File: src/rtl/float_result_checker_pkg.sv
// Shared float_24_8 types, constants and the ordered-integer mapping used by result checkers.
package float_result_checker_pkg;

  typedef struct packed {
    logic        sign;
    logic [7:0]  exp;
    logic [22:0] man;
  } float_24_8_t;

  typedef enum logic [1:0] {S_IDLE, S_ALIGN, S_RUN, S_DONE} state_t;

  localparam logic [7:0]  FLOAT_EXP_MAX = 8'hFF;
  localparam logic [31:0] ERR_SAT       = 32'hFFFF_FFFF;

  // Sign-magnitude to two's complement, so +0 and -0 both land on 0 and adjacent floats differ by 1.
  function automatic logic signed [32:0] to_ordered(input logic [31:0] x);
    if (x[31])
      return -$signed({2'b00, x[30:0]});
    else
      return $signed({1'b0, x});
  endfunction

endpackage

File: src/rtl/float_ulp_compare.sv
// Combinational float_24_8 equality within TOL_ULP ordered steps; NaN only matches NaN.
module float_ulp_compare
  import float_result_checker_pkg::*;
#(
  parameter int TOL_ULP = 2
) (
  input  logic [31:0] a,
  input  logic [31:0] b,
  output logic        match
);

  float_24_8_t        fa, fb;
  logic               nan_a, nan_b;
  logic signed [32:0] diff, mag;

  always_comb begin
    fa    = a;
    fb    = b;
    nan_a = (fa.exp == FLOAT_EXP_MAX) && (fa.man != '0);
    nan_b = (fb.exp == FLOAT_EXP_MAX) && (fb.man != '0);
    diff  = to_ordered(a) - to_ordered(b);
    mag   = (diff < 0) ? -diff : diff;
    if (nan_a || nan_b)
      match = nan_a && nan_b;
    else
      match = (mag <= $signed(33'(TOL_ULP)));
  end

endmodule

File: config.mk
export PLATFORM = ihp-sg13g2
export DESIGN_NAME = float_ulp_compare
export DESIGN_NICKNAME = d
export VERILOG_FILES = /design/src/rtl/float_result_checker_pkg.sv /design/src/rtl/float_ulp_compare.sv
export SDC_FILE = /design/constraint.sdc
export NUM_CORES = 1
export LEC_CHECK = 0
export BUFFER_PORTS_ARGS = -buffer_cell sg13g2_buf_4
export CORE_UTILIZATION = 70
export DETAILED_ROUTE_END_ITERATION = 12
export PLACE_DENSITY = 0.9
export SYNTH_ARGS = -nofsm -noshare
export SYNTH_HDL_FRONTEND = slang
export SYNTH_SLANG_ARGS = --single-unit
File: constraint.sdc
create_clock -name vclk -period 8
set_clock_uncertainty 0.1 [all_clocks]
set_input_delay 0.8 -clock vclk [all_inputs]
set_output_delay 0.8 -clock vclk [all_outputs]
set_load 0.01 [all_outputs]
# After elaboration in Yosys (flattened, before gate mapping)
# Cells that the tools add are included.
# totals
ff_bits	0
in_bits	64
output_inout_bits	1
elab_cells	18
# op_classes
addsub	4
magnitude_cmp	2
n_eq_ne	2
n_mux	4
n_reduce_logical	6
# ops
op	count
$mux W33	3
$neg A31 Y33	2
$reduce_bool A23 Y1	2
$le A33 B3 Y1 const B	1
$lt A33 B1 Y1 const B	1
$neg A33 Y33	1
$sub A33 B33 Y33	1
$eq A8 B8 Y1 const B	2
$logic_and A1 B1 Y1	3
$logic_or A1 B1 Y1	1
$mux W1	1

# Depth between registers and ports, before layout
# depth
ltp_word	7
mapped_depth	26

# Worst setup path before layout
# Ideal clock, no wire load.
# synth_timing
kind	input-to-output
startpoint	input b[1]
endpoint	output match
t_arrival_ns	3.905
t_required_ns	7.100
slack_ns	3.195
cell_stages	23
cell_sequence	buf_4 or4_1 buf_1 o21ai_1 xor2_1 a221oi_1 nand3_1 buf_1 nand3_1 a21oi_1 mux2_1 a221oi_1 and4_1 buf_1 and3_1 nand4_1 nor4_2 and3_2 mux2_2 nor2_2 a21oi_2 nor4_2 a21o_1
# synth_between
elab_chain_cells	7
# synth_lines
item	line	rtl
start: declaration	float_ulp_compare.sv:8	input logic [31:0] b,
$neg A31 Y33	float_result_checker_pkg.sv:18	return -$signed({2'b00, x[30:0]});
$mux W33	float_result_checker_pkg.sv:17	if (x[31])
$sub A33 B33 Y33	float_ulp_compare.sv:21	diff = to_ordered(a) - to_ordered(b);
$neg A33 Y33 or $lt A33 B1 Y1 (tied branches)	float_ulp_compare.sv:22	mag = (diff < 0) ? -diff : diff;
$mux W33	float_ulp_compare.sv:22	
$le A33 B3 Y1	float_ulp_compare.sv:26	match = (mag <= $signed(33'(TOL_ULP)));
$mux W1 (*)	float_ulp_compare.sv:23	if (nan_a || nan_b)
end: declaration	float_ulp_compare.sv:9	output logic match
# Mark *: on every way between the ends. The rest lies on a longest branch, timed or not.

# Worst setup path in the final report
# Ends and elaborated chain as after synthesis.

==> flow_summary.ini <==
[logic_synthesis]
synth_top_area_frac = 0.0930
syn_nets = 1055
synth_common_cells = 96 x nor2_1, 89 x o21ai_1, 76 x nand2_1, 66 x a21oi_1, 64 x xnor2_1
syn-cell-area_mm2 = 0.00999
avgSynthCellArea_um2 = 10.1
synth_most_common_cell = nor2_1
seq_area_frac_synth = 0
ys_types = 37
ys_top_cells_by_area = xnor2_1 9.3%, o21ai_1 8.1%, nor2_1 7.0%
synth_cells = 991
yosysWarnings = 0
synth_area_leader_cell = xnor2_1

[final_layout]
seq_cell_count = 0
utilization = 0.751
drive_gt1_frac = 0.0797
diodes = 0
n_clock_buffer = 0
regArea_um2 = 0
fillers = 747
areaGrowthSynthToFinish_pct = 4.81
nets = 1082

[sta]
rsz0062_at_grt = no
final_max_slew_viol_count = 0
setup_viol_count_final = 0
worst_slew_pin_slew_ns = 0.516
tns_ns = 0
fmax_mhz = 172
setup_ws_ns = 2.17
drv_fanout = 0
final.min_clock_period_ns = 5.83
slew-limit-headroom = 0.794
fin_crit_sh = 0.729
hold_viol = 0

[cts]
holdBufCountCts = 0
cts_resized = 0
cts_setup_buffers = 0

[placed_design]
dp_hpwl_um = 19100
place_congestion = 0.509
port_buffers = 65
preCtsSetupSlack_ns = 2.23

[floorplan]
die_w_um = 154
dieArea_mm2 = 0.0239
initial_core_util = 0.716
nWellTaps = 0
die_h_um = 154
core-area_mm2 = 0.0139
io_pins = 65
rows = 31

[power]
comb_power_uw = 359
p_sw_uw = 212
leakagePower_uw = 0.265
swShare = 0.591
vdd_ir_drop_max_mv = 0.864
power_frac_seq = 0
p_comb_frac = 1.000
cellPowerDensity_mw_per_mm2 = 34.3
power.internal_uw = 146
p_seq_uw = 0
maxPowerGroup = combinational logic

[global_route]
antenna_found_initial = 0
grt_max_degree = 9
grt_pass1_vias = 6786
grt_pass1_wl_um = 38100
grt_overflow = 0
grt_use_total = 0.126

[run_status]
status = complete, no violations

[detailed_routing]
drt_iter0_drc = 554
dr_wl_metal4_um = 1600
drt-metal2-wl_um = 11000
ant_nets = 0
avgRoutedWirePerCell_um = 22.2
num_vias = 7150
wl_metal3_um = 9980
dr.pass1.iters = 5
top_layer_used = Metal5
drc = 0
viasPerCell = 7.04
wl_um = 22600

[worst_hold_path]
hp-class = input port to output pin
min_from = a[25]
hold_depth = 6

[worst_setup_path]
cp-end-kind = output pin
critPathLaunchType = input port
worstSetupPathType = input port to output pin
arrival_ns = 4.93
crit_path_max_fanout = 8
required_ns = 7.10
startpoint = b[1]

[flow_run]
cap_violations = 0
## placed cells by master (no fill, tap or decap)
cell type,instances
or3_2,2
mux2_1,10
and4_2,1
and2_1,44
mux2_2,1
nor3_2,1
and3_2,1
o21ai_1,89
nand4_1,36
or3_1,14
xor2_1,35
or4_1,7
inv_1,34
buf_4,65
nand3_1,51
nor3_1,53
nand2_1,76
nor4_1,20
and3_1,14
nor2_2,2
nor2b_1,32
a21o_1,23
nor4_2,6
nor2_1,96
a221oi_1,37
a21oi_2,2
nand2b_1,32
or2_1,29
xnor2_1,64
a21oi_1,66
a22oi_1,23
buf_1,35
and4_1,8
nand3b_1,7
## critical path, cell delays in order
cell and delay [ns]:
buf_4 0.06, buf_1 0.14, nor4_2 0.36, nand4_1 0.46, o21ai_1 0.26, xor2_1 0.28
xnor2_1 0.15, and4_1 0.12, a22oi_1 0.13, nand4_1 0.20, a21oi_1 0.27, o21ai_1 0.16
nor3_1 0.24, xnor2_1 0.16, nor3_1 0.27, and3_2 0.23, mux2_2 0.19, nor2_2 0.06
a21oi_2 0.04, nor4_2 0.10, a21o_1 0.13, buf_4 0.09
## worst paths after layout
check,to
hold / removal,match
setup / recovery,match
## cell families after synthesis
kind of cell           count (synthesis)  share of synthesized area
AND/OR/NAND/NOR                      532                      0.494
buffers and inverters                109                     0.0903
AO/OA/AOI/OAI                        240                      0.252
multiplexers                          11                     0.0202
XOR/XNOR                              99                      0.144
## per-stage QoR
step	hold WS, ns	area [um^2]	total power, uW	instances
after CTS	1.92	10500	351	1016
after detailed placement	1.92	10500	349	1016
after floorplan	1.71	9990	279	991
after global routing	1.96	10500	396	1016
after global placement	1.92	10500	341	1016
final	1.91	10500	359	1016
## power groups by stage
stage | logic (uW) | clock network, uW | registers, uW
after floorplan | 279 | 0 | 0
after global placement | 341 | 0 | 0
after detailed placement | 349 | 0 | 0
after CTS | 351 | 0 | 0
after global routing | 396 | 0 | 0
## layer usage
| metal | GRT usage | vias up |
|---|---|---|
| Metal2 | 0.319 | 3248 |
| Metal1 | - | 3581 |
| Metal5 | 0 | - |
| Metal4 | 0.00384 | 12 |
| Metal3 | 0.194 | 309 |
## cell type report
type / instances / area [um^2] / area share
repair buffers: 100 / 1200 / 0.114
multi-input cells: 882 / 9090 / 0.868
inverters: 34 / 185 / 0.0177
Note: power is estimated with default switching activity, not from simulation.
